**config.mk**
```make
export PLATFORM = ihp-sg13g2
export DESIGN_NAME = spi_px_stream
export DESIGN_NICKNAME = d
export VERILOG_FILES = /design/src/rtl/spi_px_stream.sv
export SDC_FILE = /design/constraint.sdc
export NUM_CORES = 1
export LEC_CHECK = 0
export BUFFER_PORTS_ARGS = -buffer_cell sg13g2_buf_1
export CAP_MARGIN = 20
export CORE_MARGIN = 20
export CORE_UTILIZATION = 55
export DETAILED_ROUTE_END_ITERATION = 12
export GPL_ROUTABILITY_DRIVEN = 0
export GPL_TIMING_DRIVEN = 0
export PLACE_DENSITY = 0.85
export SLEW_MARGIN = 0
export SYNTH_ARGS = -nofsm -noshare
export SYNTH_HDL_FRONTEND = slang
export SYNTH_SLANG_ARGS = --single-unit
```
**constraint.sdc**
```tcl
create_clock -name clk_i -period 2.7 [get_ports clk_i]
set_clock_uncertainty 0.2 [all_clocks]
set_input_delay 0.27 -clock clk_i [delete_from_list [all_inputs] [get_ports clk_i]]
set_output_delay 0.27 -clock clk_i [all_outputs]
set_load 0.01 [all_outputs]
```
**src/rtl/spi_px_stream.sv**
```systemverilog
`timescale 1ns/1ps
// -----------------------------------------------------------------------------
// spi_px_stream
//   Full-duplex SPI slave (mode 0, MSB first) front-end for the pixel core.
//   SCK, CS and SDI are oversampled in the clk_i domain through SYNC_STAGES
//   flops. Received PX_WIDTH-bit words show up on px_o with a one-cycle
//   px_valid_o strobe. At the same time the core's pixel (px_i) is shifted out
//   on spi_sdo_o. It is reloaded at CS fall and at every word boundary, so
//   back-to-back words stream without a gap.
//
// Parameters
//   PX_WIDTH    : bits per pixel word, both directions (default 24)
//   SYNC_STAGES : synchroniser depth on SCK/CS/SDI, 2..3 (default 2)
//
// Ports
//   clk_i      in   system clock, at least 4x SCK
//   nreset_i   in   asynchronous active-low reset
//   spi_sck_i  in   SPI clock (CPOL=0, CPHA=0)
//   spi_cs_i   in   chip select, active low
//   spi_sdi_i  in   serial data in, MSB first
//   spi_sdo_o  out  serial data out, MSB first (0 while idle)
//   px_o       out  last fully received pixel word
//   px_valid_o out  one-cycle strobe, px_o updated
//   px_i       in   processed pixel to transmit
//   px_load_o  out  one-cycle strobe, px_i captured into the TX shifter
//   busy_o     out  high while a CS frame is active
//
// Optional build macro
//   SPI_PX_LOOPBACK_EN : TX reloads take the most recently received word
//                        instead of px_i (SPI link bring-up).
// -----------------------------------------------------------------------------
module spi_px_stream #(
  parameter int PX_WIDTH    = 24,
  parameter int SYNC_STAGES = 2
) (
  input  logic                clk_i,
  input  logic                nreset_i,
  input  logic                spi_sck_i,
  input  logic                spi_cs_i,
  input  logic                spi_sdi_i,
  output logic                spi_sdo_o,
  output logic [PX_WIDTH-1:0] px_o,
  output logic                px_valid_o,
  input  logic [PX_WIDTH-1:0] px_i,
  output logic                px_load_o,
  output logic                busy_o
);

  localparam int CW = (PX_WIDTH > 1) ? $clog2(PX_WIDTH) : 1;
  localparam logic [CW-1:0] CNT_LAST = CW'(PX_WIDTH - 1);
  localparam logic [CW-1:0] CNT_ONE  = CW'(1);

  typedef enum logic [0:0] {
    IDLE  = 1'b0,
    SHIFT = 1'b1
  } state_t;

  // Synchroniser chains, edge-detect delay flops and CS arming
  logic [SYNC_STAGES-1:0] sck_sync_r;
  logic [SYNC_STAGES-1:0] cs_sync_r;
  logic [SYNC_STAGES-1:0] sdi_sync_r;
  logic [SYNC_STAGES-1:0] flush_r;
  logic                   sck_d_r;
  logic                   cs_d_r;
  logic                   cs_armed_r;

  // Frame engine state
  state_t                 state_r;
  logic [CW-1:0]          cnt_r;
  logic [PX_WIDTH-1:0]    rx_r;
  logic [PX_WIDTH-1:0]    tx_r;
  logic                   sdo_r;
  logic [PX_WIDTH-1:0]    px_r;
  logic                   valid_r;
  logic                   load_r;
  logic                   busy_r;
  logic                   pend_r;
  logic                   skip_fall_r;

  // Decoded synchronised pins and edges
  logic                   sck_s;
  logic                   cs_s;
  logic                   sdi_s;
  logic                   sck_rise_s;
  logic                   sck_fall_s;
  logic                   cs_fall_s;
  logic                   cs_rise_s;
  logic [PX_WIDTH-1:0]    start_word_s;
  logic [PX_WIDTH-1:0]    next_word_s;

  assign sck_s      = sck_sync_r[SYNC_STAGES-1];
  assign cs_s       = cs_sync_r[SYNC_STAGES-1];
  assign sdi_s      = sdi_sync_r[SYNC_STAGES-1];
  assign sck_rise_s = sck_s & ~sck_d_r;
  assign sck_fall_s = ~sck_s & sck_d_r;
  // A CS fall only counts once CS has been seen genuinely high after reset.
  // Otherwise a frame that was interrupted by reset would be picked up
  // mid-word.
  assign cs_fall_s  = cs_armed_r & ~cs_s & cs_d_r;
  assign cs_rise_s  = cs_s & ~cs_d_r;

`ifdef SPI_PX_LOOPBACK_EN
  // Loopback: the frame start sends the last delivered word. A word boundary
  // sends the word that has just completed, which is still held in rx_r.
  assign start_word_s = px_r;
  assign next_word_s  = rx_r;
`else
  assign start_word_s = px_i;
  assign next_word_s  = px_i;
`endif

  // Pin synchronisers, edge delay flops and post-reset CS arming
  always_ff @(posedge clk_i or negedge nreset_i) begin
    if (!nreset_i) begin
      sck_sync_r <= '0;
      cs_sync_r  <= '1;
      sdi_sync_r <= '0;
      flush_r    <= '0;
      sck_d_r    <= 1'b0;
      cs_d_r     <= 1'b1;
      cs_armed_r <= 1'b0;
    end else begin
      sck_sync_r <= {sck_sync_r[SYNC_STAGES-2:0], spi_sck_i};
      cs_sync_r  <= {cs_sync_r[SYNC_STAGES-2:0], spi_cs_i};
      sdi_sync_r <= {sdi_sync_r[SYNC_STAGES-2:0], spi_sdi_i};
      // flush_r tracks when the CS chain holds real pin samples, not reset values
      flush_r    <= {flush_r[SYNC_STAGES-2:0], 1'b1};
      sck_d_r    <= sck_s;
      cs_d_r     <= cs_s;
      if (flush_r[SYNC_STAGES-1] && cs_s) begin
        cs_armed_r <= 1'b1;
      end else begin
        cs_armed_r <= cs_armed_r;
      end
    end
  end

  // Frame FSM: deserialiser, serialiser, word delivery and strobes
  always_ff @(posedge clk_i or negedge nreset_i) begin
    if (!nreset_i) begin
      state_r     <= IDLE;
      cnt_r       <= '0;
      rx_r        <= '0;
      tx_r        <= '0;
      sdo_r       <= 1'b0;
      px_r        <= '0;
      valid_r     <= 1'b0;
      load_r      <= 1'b0;
      busy_r      <= 1'b0;
      pend_r      <= 1'b0;
      skip_fall_r <= 1'b0;
    end else begin
      valid_r <= 1'b0;
      load_r  <= 1'b0;

      // A word completed on the previous cycle is delivered now, even if
      // CS rises in this same cycle.
      if (pend_r) begin
        px_r    <= rx_r;
        valid_r <= 1'b1;
        pend_r  <= 1'b0;
      end else begin
        px_r    <= px_r;
      end

      case (state_r)
        IDLE: begin
          if (cs_fall_s) begin
            state_r     <= SHIFT;
            busy_r      <= 1'b1;
            tx_r        <= start_word_s;
            sdo_r       <= start_word_s[PX_WIDTH-1];
            load_r      <= 1'b1;
            cnt_r       <= '0;
            skip_fall_r <= 1'b0;
          end else begin
            busy_r      <= 1'b0;
            sdo_r       <= 1'b0;
          end
        end

        SHIFT: begin
          if (cs_rise_s) begin
            // CS wins over a coincident SCK edge; a partial word is dropped
            state_r     <= IDLE;
            busy_r      <= 1'b0;
            cnt_r       <= '0;
            sdo_r       <= 1'b0;
            skip_fall_r <= 1'b0;
          end else begin
            if (pend_r) begin
              tx_r   <= next_word_s;
              sdo_r  <= next_word_s[PX_WIDTH-1];
              load_r <= 1'b1;
            end else if (sck_fall_s) begin
              if (skip_fall_r) begin
                // Trailing fall of the last bit: the new word's MSB must stay put
                skip_fall_r <= 1'b0;
              end else begin
                tx_r  <= {tx_r[PX_WIDTH-2:0], 1'b0};
                sdo_r <= tx_r[PX_WIDTH-2];
              end
            end else begin
              tx_r <= tx_r;
            end

            if (sck_rise_s) begin
              rx_r <= {rx_r[PX_WIDTH-2:0], sdi_s};
              if (cnt_r == CNT_LAST) begin
                cnt_r       <= '0;
                pend_r      <= 1'b1;
                skip_fall_r <= 1'b1;
              end else begin
                cnt_r <= cnt_r + CNT_ONE;
              end
            end else begin
              rx_r <= rx_r;
            end
          end
        end

        default: begin
          state_r <= IDLE;
          busy_r  <= 1'b0;
          cnt_r   <= '0;
          sdo_r   <= 1'b0;
        end
      endcase
    end
  end

  assign spi_sdo_o  = sdo_r;
  assign px_o       = px_r;
  assign px_valid_o = valid_r;
  assign px_load_o  = load_r;
  assign busy_o     = busy_r;

endmodule

```
# Yosys cells after proc, flatten, opt, wreduce, memory -nomap -nowiden
# Cells that the tools add are included.
# classes
order_cmp,0
n_bitwise,11
addsub,1
n_eq_ne,9
mux,36
multipliers,0
shift,0
n_reduce_logical,5
n_div,0
# op_table
operator,count
$mux W23,5
$pmux W23 S2,1
$mux W1,20
$mux W5,4
$pmux W1 S2,5
$pmux W5 S2,1
$ne A3 B1 Y1 const B,2
$not A1 Y1,6
$add A5 B1 Y5 const B,1
$and A1 B1 Y1,5
$eq A5 B5 Y1 const B,1
$ne A2 B2 Y1 const B,2
$ne A4 B1 Y1 const B,1
$ne A4 B3 Y1 const B,1
$reduce_and A2 Y1,2
$reduce_and A4 Y1,1
$ne A3 B3 Y1 const B,1
$reduce_and A3 Y1,1
$ne A2 B1 Y1 const B,1
$logic_and A1 B1 Y1,1
# totals
output_inout_bits,28
regBits,94
n_memories,0
ramBits,0
mem_bits_ro,0
latchBits,0
elab_cells,80
inputBits,29

# Logic depth before layout (Yosys ltp)
# Gate-level depths: netlist (run 1).
# depth
ltp_word,8
mapped_depth,7

# Worst setup path after synthesis (run 1)
# OpenSTA, ideal clock, no wires.
# synth_timing
path_kind,reg2reg
start,register pend_r
end,register tx_r[10]
slack_ps,1473
setup_time_ps,122
t_arrival_ps,905
period_less_slack_ps,1227
path_stages_with_launch,7
path_cell_list,dfrbpq_1 > buf_2 > nand2b_1 > buf_4 > buf_2 > mux2_1 > mux2_1
# synth_via
elab_chain_cells,3
elab_cells_between_ends,6
# synth_lines
element,line_no,text
"start, declared",77,logic pend_r;
"start signal, assigned",150,pend_r <= 1'b0;
"start signal, assigned",161,pend_r <= 1'b0;
"start signal, assigned",211,pend_r <= 1'b1;
$mux W23,191,if (pend_r) begin
$mux W23,183,if (cs_rise_s) begin
$pmux W23 S2,166,case (state_r)
"end signal, assigned",171,tx_r <= start_word_s;
"end signal, assigned",192,tx_r <= next_word_s;
"end signal, assigned",200,"tx_r <= {tx_r[PX_WIDTH-2:0], 1'b0};"
"end, declared",71,logic [PX_WIDTH-1:0] tx_r;
# Several ways; a longest one is shown, not always the timed one. The select of a mux whose other input is x is not followed.
# A chain may end at the register's enable or synchronous reset.

# Worst setup path after layout (run 1)
# layout_timing
start,register pend_r
end,register tx_r[11]
# The elaborated chain is that of the path after synthesis.

==> results.cfg, run 1 <==
[routing]
post-route-drc-count = 0
route.antenna.remaining_nets = 0
vias = 2274
drt_iter0_markers = 136
wl_per_cell_um = 28.0
vias_per_cell = 6.15
finalWirelength_mm = 10.4
detailedRoute.firstPassIterationCount = 4

[placed_design]
placedInstanceArea_mm2 = 0.00759
buffer_ports.inserted = 56
final_hpwl_from_detailed_placement_mm = 7.88

[cts]
worst_skew_pair.late_latency_ps = 330
cts_buffers = 17
clk_root_buffer_cell = sg13g2_buf_4
cts.hold.buffers_added = 7
path_clk_slew_ps = 40
htree_num_levels = 4
tritoncts = done
post_cts_resize_count = 0
postCtsSetupBuffers = 0
cts-root-to-sink-buffers = 2
sinks_on_the_clock_net = 94

[final_layout]
layout_common_cells = sg13g2_dfrbpq_1 (94), sg13g2_mux2_1 (91), sg13g2_buf_1 (87)
seqCellArea_mm2 = 0.00460
layout.nets = 399
multiInputGateArea_mm2 = 0.00218
finish.utilization = 0.660
area_growth_pct = 16.4
post_route_cells_drive_above_1_share = 0.0811
layout_commonest_cell = sg13g2_dfrbpq_1
final_layout_fill_cell_count = 533
finalInstanceArea_mm2 = 0.00813
insertedDiodeCount = 0

[critical_path]
timing.critical_path.arrival_ps = 1900
startpoint_types = register
rrSetupSlack_ps = 820
kind_of_end_point_of_the_critical_path = register
timing.rr.end = tx_r[11]$_DFFE_PN0P_
critPathRequiredTime_ps = 2720
class_of_the_most_critical_setup_path = register to register
crit_path_max_fanout = 8
rr_worst_depth = 9
r2r_start = pend_r$_DFF_PN0_

[synth]
ys.flop_type = sg13g2_dfrbpq_1
synth_fp_nets = 288
synth.lib_cells_used.distinct = 26
synth_area_per_cell_um2 = 27.0
post_synth_inst_count = 259
count_of_yosys_warnings_during_synthesis = 1
ys_seq_area_frac = 0.659
mappedNetlistArea_mm2 = 0.00698
synth_seq_cells = 94

[timing]
tns_ps = 0
finalHoldViolations = 1
finalWorstPathRequiredPeriod_ps = 1880
number_of_max_fanout_violations_in_the_final_report = 1
finalSetupViolCount = 0
tightest_slew_margin_relative_to_the_limit = 0.899
final-max-slew-violation-count = 0
achievable-frequency_ghz = 0.531
tightest_slew_ps = 253
rsz0062_at_grt = false
post-route-period-util = 0.698
hold_ws_ps = -2.01

[job]
maxCapViolations = 0

[global_route]
grt_pass1_vias = 2475
global_route_wire_length_before_repair_mm = 16.4
grt_max_degree = 17
grt_antenna_before_repair = 0
grt_overflow = 0
grtUsageTotal = 0.0627

[die]
well_tap_count = 0
io_pins = 57
placementRows = 29
core_area_mm2 = 0.0123
floorplan.die.height_um = 153
initial_util = 0.567
die-area_mm2 = 0.0233
fp.dieW_um = 153

[min_path]
sink_of_the_worst_hold_path = flush_r[1]$_DFF_PN0_
min-delay-start = flush_r[0]$_DFF_PN0_
worst_hold_path_type = register to register
timing.hold.worst_path_depth = 0

[power_and_ir_drop]
report.power.total_mw = 3.43
cellLeakagePower_nw = 322
ir_drop_v = 0.00468
pwr_density_cell_mw_per_mm2 = 422

[run_status]
outcome = finished with violations
violations = negative hold slack, max-fanout violations
==> cell usage after synthesis (2+ instances only) <==
master / instances / area, um2
sg13g2_a21o_1: 8 / 102
sg13g2_a21oi_1: 5 / 45.4
sg13g2_buf_1: 3 / 21.8
sg13g2_buf_2: 6 / 54.4
sg13g2_buf_4: 2 / 29.0
sg13g2_buf_8: 2 / 47.2
sg13g2_dfrbpq_1: 94 / 4600
sg13g2_inv_1: 7 / 38.1
sg13g2_mux2_1: 91 / 1650
sg13g2_nand2_1: 4 / 29.0
sg13g2_nand2b_1: 6 / 54.4
sg13g2_nand3_1: 3 / 27.2
sg13g2_nand4_1: 3 / 32.7
sg13g2_nor2_1: 3 / 21.8
sg13g2_nor2b_1: 2 / 18.1
sg13g2_o21ai_1: 8 / 72.6
sg13g2_or2_1: 3 / 27.2
==> registers in the layout, indices dropped and copies added, names as in the netlist, 2 cells and up <==
register and flops:
flush_r 2, cnt_r 5, px_o 24, cs_sync_r 2, sck_sync_r 2, sdi_sync_r 2, tx_r 23, rx_r 24
==> critical path, cell delays in order (launching register included) <==
cell and delay (ps):
sg13g2_dfrbpq_1 180, sg13g2_buf_2 80, sg13g2_buf_1 190, sg13g2_nand2b_1 120
sg13g2_buf_4 100, sg13g2_buf_1 190, sg13g2_buf_2 150, sg13g2_buf_1 220
sg13g2_mux2_1 220, sg13g2_mux2_1 120
==> per-stage QoR <==
step | setup slack, ps | instances
5_1_grt | 705 | 370
2_1_floorplan | 1470 | 259
3_5_place_dp | 813 | 343
4_1_cts | 792 | 369
3_3_place_gp | -184 | 315
6_report | 815 | 370
==> power by group <==
group          total, mW  internal, mW  switching, mW
clock              0.775         0.449          0.326
combinational      0.361         0.233          0.127
sequential          2.29          2.20         0.0913
==> layout make-up <==
| class | instances | share of cell area |
|---|---|---|
| inverter | 7 | 0.00469 |
| buffer | 13 | 0.0188 |
| timing repair buffer | 92 | 0.0911 |
| clock buffer | 17 | 0.0482 |
| tie | 1 | 0.000893 |
| sequential | 94 | 0.567 |
| clock inverter | 2 | 0.00134 |
| multi-input combinational | 144 | 0.268 |
==> routing by layer <==
layer	wire, um	GRT usage	vias up
Metal2	6020	0.176	1028
Metal5	0	0	-
Metal3	4200	0.0859	36
Metal1	-	-	1210
Metal4	155	0	0
==> cell families after synthesis <==
group,Yosys count,synth area share
AOI/OAI and AO/OA,22,0.0330
buffers and inverters,20,0.0273
DFF,94,0.659
muxes,91,0.236
other,1,0.00104
and+or+nand+nor,31,0.0429
==> worst max-delay path by stage <==
stage	endpoint	from	cells past startpoint
6_report	tx_r[11]$_DFFE_PN0P_	pend_r$_DFF_PN0_	9
5_1_grt	tx_r[11]$_DFFE_PN0P_	pend_r$_DFF_PN0_	9
4_1_cts	tx_r[11]$_DFFE_PN0P_	pend_r$_DFF_PN0_	9
3_5_place_dp	tx_r[11]$_DFFE_PN0P_	pend_r$_DFF_PN0_	9
3_3_place_gp	rx_r[5]$_DFFE_PN0P_	nreset_i	1
2_1_floorplan	tx_r[10]$_DFFE_PN0P_	pend_r$_DFF_PN0_	6
(Power assumes the default switching activity.)
==> inputs of run 2 (changes only) <==
- clock period: 2.7 -> 1.95 ns (I/O delays scaled with it)
==> results.cfg, run 2 (synthesis gave the netlist of run 1 again) <==
[run_status]
outcome = finished with violations
violations = negative hold slack, max-fanout violations

[cts]
path_clk_slew_ps = 40
clk_root_buffer_cell = sg13g2_buf_4
tritoncts = done
cts_buffers = 17
postCtsSetupBuffers = 0
worst_skew_pair.late_latency_ps = 330
cts-root-to-sink-buffers = 2
sinks_on_the_clock_net = 94
htree_num_levels = 4

[timing]
final-max-slew-violation-count = 0
tightest_slew_margin_relative_to_the_limit = 0.906
finalWorstPathRequiredPeriod_ps = 1770
finalHoldViolations = 1
rsz0062_at_grt = false
post-route-period-util = 0.907
number_of_max_fanout_violations_in_the_final_report = 1
setup_slack_ps = 182
hold_ws_ps = -2.11
finalSetupViolCount = 0
tightest_slew_ps = 235
achievable-frequency_ghz = 0.566

[routing]
route.antenna.remaining_nets = 0
post-route-drc-count = 0
wl_per_cell_um = 27.4
vias_per_cell = 5.99
detailedRoute.firstPassIterationCount = 4
drt_iter0_markers = 142
vias = 2342
finalWirelength_mm = 10.7

[placed_design]
detailedPlace.worstSlack_ps = 62.6
final_hpwl_from_detailed_placement_mm = 7.88
buffer_ports.inserted = 56

[critical_path]
critical-path-slowest-cell = sg13g2_mux2_1
launching_element_of_the_worst_setup_path = pend_r$_DFF_PN0_
kind_of_end_point_of_the_critical_path = register
class_of_the_most_critical_setup_path = register to register
critPathRequiredTime_ps = 1960
timing.critical_path.arrival_ps = 1780
maximum_single_stage_delay_on_the_critical_path_ps = 220
cpMostUsedCell = sg13g2_buf_2
r2r_start = pend_r$_DFF_PN0_
crit_path_max_fanout = 8
startpoint_types = register
timing.critical_path.cells = buf_2 > buf_1 > nand2b_1 > buf_4 > buf_2 > buf_2 > buf_1 > mux2_1 > mux2_1

[global_route]
metal2_usage = 0.179
grt-busiest-layer = Metal2
globalRoutemetal3Util = 0.0893
grtUsageTotal = 0.0650
grt_util_metal4 = 0.00352
grt_pass1_vias = 2604
global_route_wire_length_before_repair_mm = 17.1
grt_max_degree = 17
grt_overflow = 0
grt_antenna_before_repair = 0

[final_layout]
insertedDiodeCount = 0
area_growth_pct = 21.3
layout_common_cells = sg13g2_dfrbpq_1 (94), sg13g2_mux2_1 (91), sg13g2_buf_1 (85)
layout.nets = 420
post_route_cells_drive_above_1_share = 0.0818
seqCellArea_mm2 = 0.00460
final_layout_fill_cell_count = 498
multiInputGateArea_mm2 = 0.00218
layout_commonest_cell = sg13g2_dfrbpq_1

[die]
well_tap_count = 0
placementRows = 29
floorplan.die.height_um = 153
die-area_mm2 = 0.0233
core_area_mm2 = 0.0123
io_pins = 57
initial_util = 0.567
fp.dieW_um = 153

[power_and_ir_drop]
ir_drop_v = 0.00594
report.power.total_mw = 4.77
pwr_density_cell_mw_per_mm2 = 563
cellLeakagePower_nw = 310

[min_path]
worst_hold_path_type = register to register
min-delay-start = flush_r[0]$_DFF_PN0_

[job]
maxCapViolations = 0
-- run 2: cell types whose count changed in the layout (fill, tap and decap cells not counted), sizes merged --
cell / delta
dlygate4sd3: +21
-- run 2: final cells by class --
class	instances	area share
timing repair buffer	113	0.128
clock buffer	17	0.0463
tie	1	0.000857
multi-input combinational	144	0.257
inverter	7	0.00450
sequential	94	0.543
clock inverter	2	0.00128
buffer	13	0.0180
-- run 2: repair_timing --
| action | in CTS | in global routing |
|---|---|---|
| hold buffers | 29 | 0 |
| endpoints found under the hold margin | 29 | 0 |
| gates resized for setup | 0 | 2 |
| setup endpoints to repair | 0 | 9 |
-- run 2: per-layer routing --
| metal | routed length [um] | share of wire | vias up |
|---|---|---|---|
| Metal4 | 277 | 0.026 | 0 |
| Metal3 | 4270 | 0.40 | 34 |
| Metal1 | - | - | 1251 |
| Metal2 | 6150 | 0.57 | 1057 |
| Metal5 | 0 | 0 | - |
-- run 2: worst max-delay path: cells and delay by family, from the launching register on --
kind / cells / cell delay, ps
flops: 1 / 180
buf+inv: 6 / 810
simple gates: 1 / 120
mux: 2 / 350
-- run 2: per-stage QoR --
stage               cell area (um2)  TNS (ps)  utilization  instances
floorplan                      6980         0            -        259
global placement               7390    -78390        0.600        315
detailed placement             7590         0        0.617        343
CTS                            8470         0        0.688        391
global route                   8470         0        0.688        391
finish                         8470         0        0.688        391
-- run 2: power breakdown --
group / internal (mW) / total [mW] / switching, mW
clock network: 0.621 / 1.07 / 0.445
logic: 0.347 / 0.528 / 0.181
registers: 3.05 / 3.17 / 0.125
-- run 2: path summary, 6_finish.rpt --
check                                       endpoint  slack [ps]  cells after the start
max in group asynchronous        rx_r[3]$_DFFE_PN0P_         820                      5
worst max register to register  tx_r[20]$_DFFE_PN0P_         180                      9
min in group asynchronous        tx_r[8]$_DFFE_PN0P_         140                      3
worst max-delay path            tx_r[20]$_DFFE_PN0P_         180                      9
worst min-delay path            flush_r[1]$_DFF_PN0_          -2                      0
worst min register to register  flush_r[1]$_DFF_PN0_          -2                      0
==> inputs of run 3 (changes only) <==
- MAX_ROUTING_LAYER: not set -> Metal4
- RECOVER_POWER: not set -> 50
==> results.cfg, run 3 (synthesis gave the netlist of run 1 again) <==
[routing]
vias_per_cell = 5.99
drt_iter0_markers = 120
finalWirelength_mm = 10.7
route.antenna.remaining_nets = 0
wl_per_cell_um = 27.4
post-route-drc-count = 0
vias = 2342
detailedRoute.firstPassIterationCount = 4

[power_and_ir_drop]
ir_drop_v = 0.00597
cellLeakagePower_nw = 310
pwr_density_cell_mw_per_mm2 = 563

[cts]
sinks_on_the_clock_net = 94
cts-root-to-sink-buffers = 2
cts_buffers = 17
clk_root_buffer_cell = sg13g2_buf_4
postCtsSetupBuffers = 0
tritoncts = done
worst_skew_pair.late_latency_ps = 330
path_clk_slew_ps = 40
htree_num_levels = 4

[final_layout]
insertedDiodeCount = 0
finish.cell_count_without_fillers = 391
finish.utilization = 0.688
layout.nets = 420
layout_commonest_cell = sg13g2_dfrbpq_1
layout_common_cells = sg13g2_dfrbpq_1 (94), sg13g2_mux2_1 (91), sg13g2_buf_1 (86)
post_route_cells_drive_above_1_share = 0.0793
area_growth_pct = 21.3
finalInstanceArea_mm2 = 0.00847

[placed_design]
dp_cells = 343
buffer_ports.inserted = 56
placedInstanceArea_mm2 = 0.00759
final_hpwl_from_detailed_placement_mm = 7.88

[critical_path]
critical-path-top-delay-family = buffers and inverters
critPathRequiredTime_ps = 1960
kind_of_end_point_of_the_critical_path = register
worstPathBufferInverterCount = 6
critical-path-slowest-cell = sg13g2_mux2_1
startpoint_types = register
timing.critical_path.cells = buf_1 > buf_1 > nand2b_1 > buf_4 > buf_2 > buf_2 > buf_1 > mux2_1 > mux2_1
timing.critical_path.arrival_ps = 1790
class_of_the_most_critical_setup_path = register to register
maximum_single_stage_delay_on_the_critical_path_ps = 220
crit_path_max_fanout = 8
cpMostUsedCell = sg13g2_buf_1

[timing]
finalWorstPathRequiredPeriod_ps = 1780
tightest_slew_ps = 240
finalSetupViolCount = 0
post-route-period-util = 0.911
final-max-slew-violation-count = 0
achievable-frequency_ghz = 0.563
number_of_max_fanout_violations_in_the_final_report = 1
finalHoldViolations = 1
rsz0062_at_grt = false
hold_ws_ps = -2.10
tightest_slew_margin_relative_to_the_limit = 0.904

[die]
io_pins = 57
core_area_mm2 = 0.0123
initial_util = 0.567
placementRows = 29
floorplan.die.height_um = 153
fp.dieW_um = 153
well_tap_count = 0
die-area_mm2 = 0.0233

[global_route]
grt-busiest-layer = Metal2
grt_antenna_before_repair = 0
grt_util_metal4 = 0.00352
metal2_usage = 0.182
grt_overflow = 0
globalRoutemetal3Util = 0.0886
global_route_wire_length_before_repair_mm = 17.3
grtUsageTotal = 0.0910
grt_pass1_vias = 2596
grt_max_degree = 17

[min_path]
worst_hold_path_type = register to register

[job]
maxCapViolations = 0

[run_status]
outcome = finished with violations
violations = negative hold slack, max-fanout violations
run 3: cell types whose count changed in the layout (fill, tap and decap cells not counted):
cell and delta:
sg13g2_buf_1 +1, sg13g2_buf_2 -1
run 3: layout make-up:
| type | instances | area [um2] |
|---|---|---|
| Multi-Input combinational cell | 144 | 2180 |
| Buffer | 13 | 151 |
| Fill cell | 499 | 3840 |
| Timing Repair Buffer | 113 | 1090 |
| Clock inverter | 2 | 10.9 |
| Tie cell | 1 | 7.26 |
| Inverter | 7 | 38.1 |
| Sequential cell | 94 | 4600 |
| Clock buffer | 17 | 392 |
run 3: final timing paths:
path	endpoint	slack, ps	start	cells past startpoint
hold reg to reg	flush_r[1]$_DFF_PN0_	-2	flush_r[0]$_DFF_PN0_	0
min in group asynchronous	tx_r[8]$_DFFE_PN0P_	140	nreset_i	3
setup reg to reg	tx_r[20]$_DFFE_PN0P_	170	pend_r$_DFF_PN0_	9
setup / recovery	tx_r[20]$_DFFE_PN0P_	170	pend_r$_DFF_PN0_	9
max in group asynchronous	rx_r[3]$_DFFE_PN0P_	820	nreset_i	5
hold / removal	flush_r[1]$_DFF_PN0_	-2	flush_r[0]$_DFF_PN0_	0
run 3: metal layers:
layer | share of wire | wire (um)
Metal2 | 0.58 | 6250
Metal4 | 0.019 | 205
Metal3 | 0.40 | 4250
Metal5 | 0 | 0
run 3: repair_timing:
action                                  4_1_cts  5_1_grt
resized for setup                             0        2
endpoints found under the hold margin        29        0
hold buffers                                 29        0
endpoints found under the setup margin        0       10
run 3: power breakdown:
part	switching, mW	internal [mW]	total, mW
Sequential	0.124	3.05	3.17
Combinational	0.181	0.347	0.528
Clock	0.445	0.621	1.07
Total	0.750	4.02	4.77
run 3: through the flow:
step	TNS (ps)	hold slack, ps	setup WS, ps	power [mW]
floorplan	0	-16.4	723	3.54
global placement	-78390	-16.1	-859	3.66
detailed placement	0	-14.4	62.6	3.69
CTS	0	0.171	41.5	4.80
global route	0	3.92	33.3	4.93
finish	0	-2.10	173	4.77
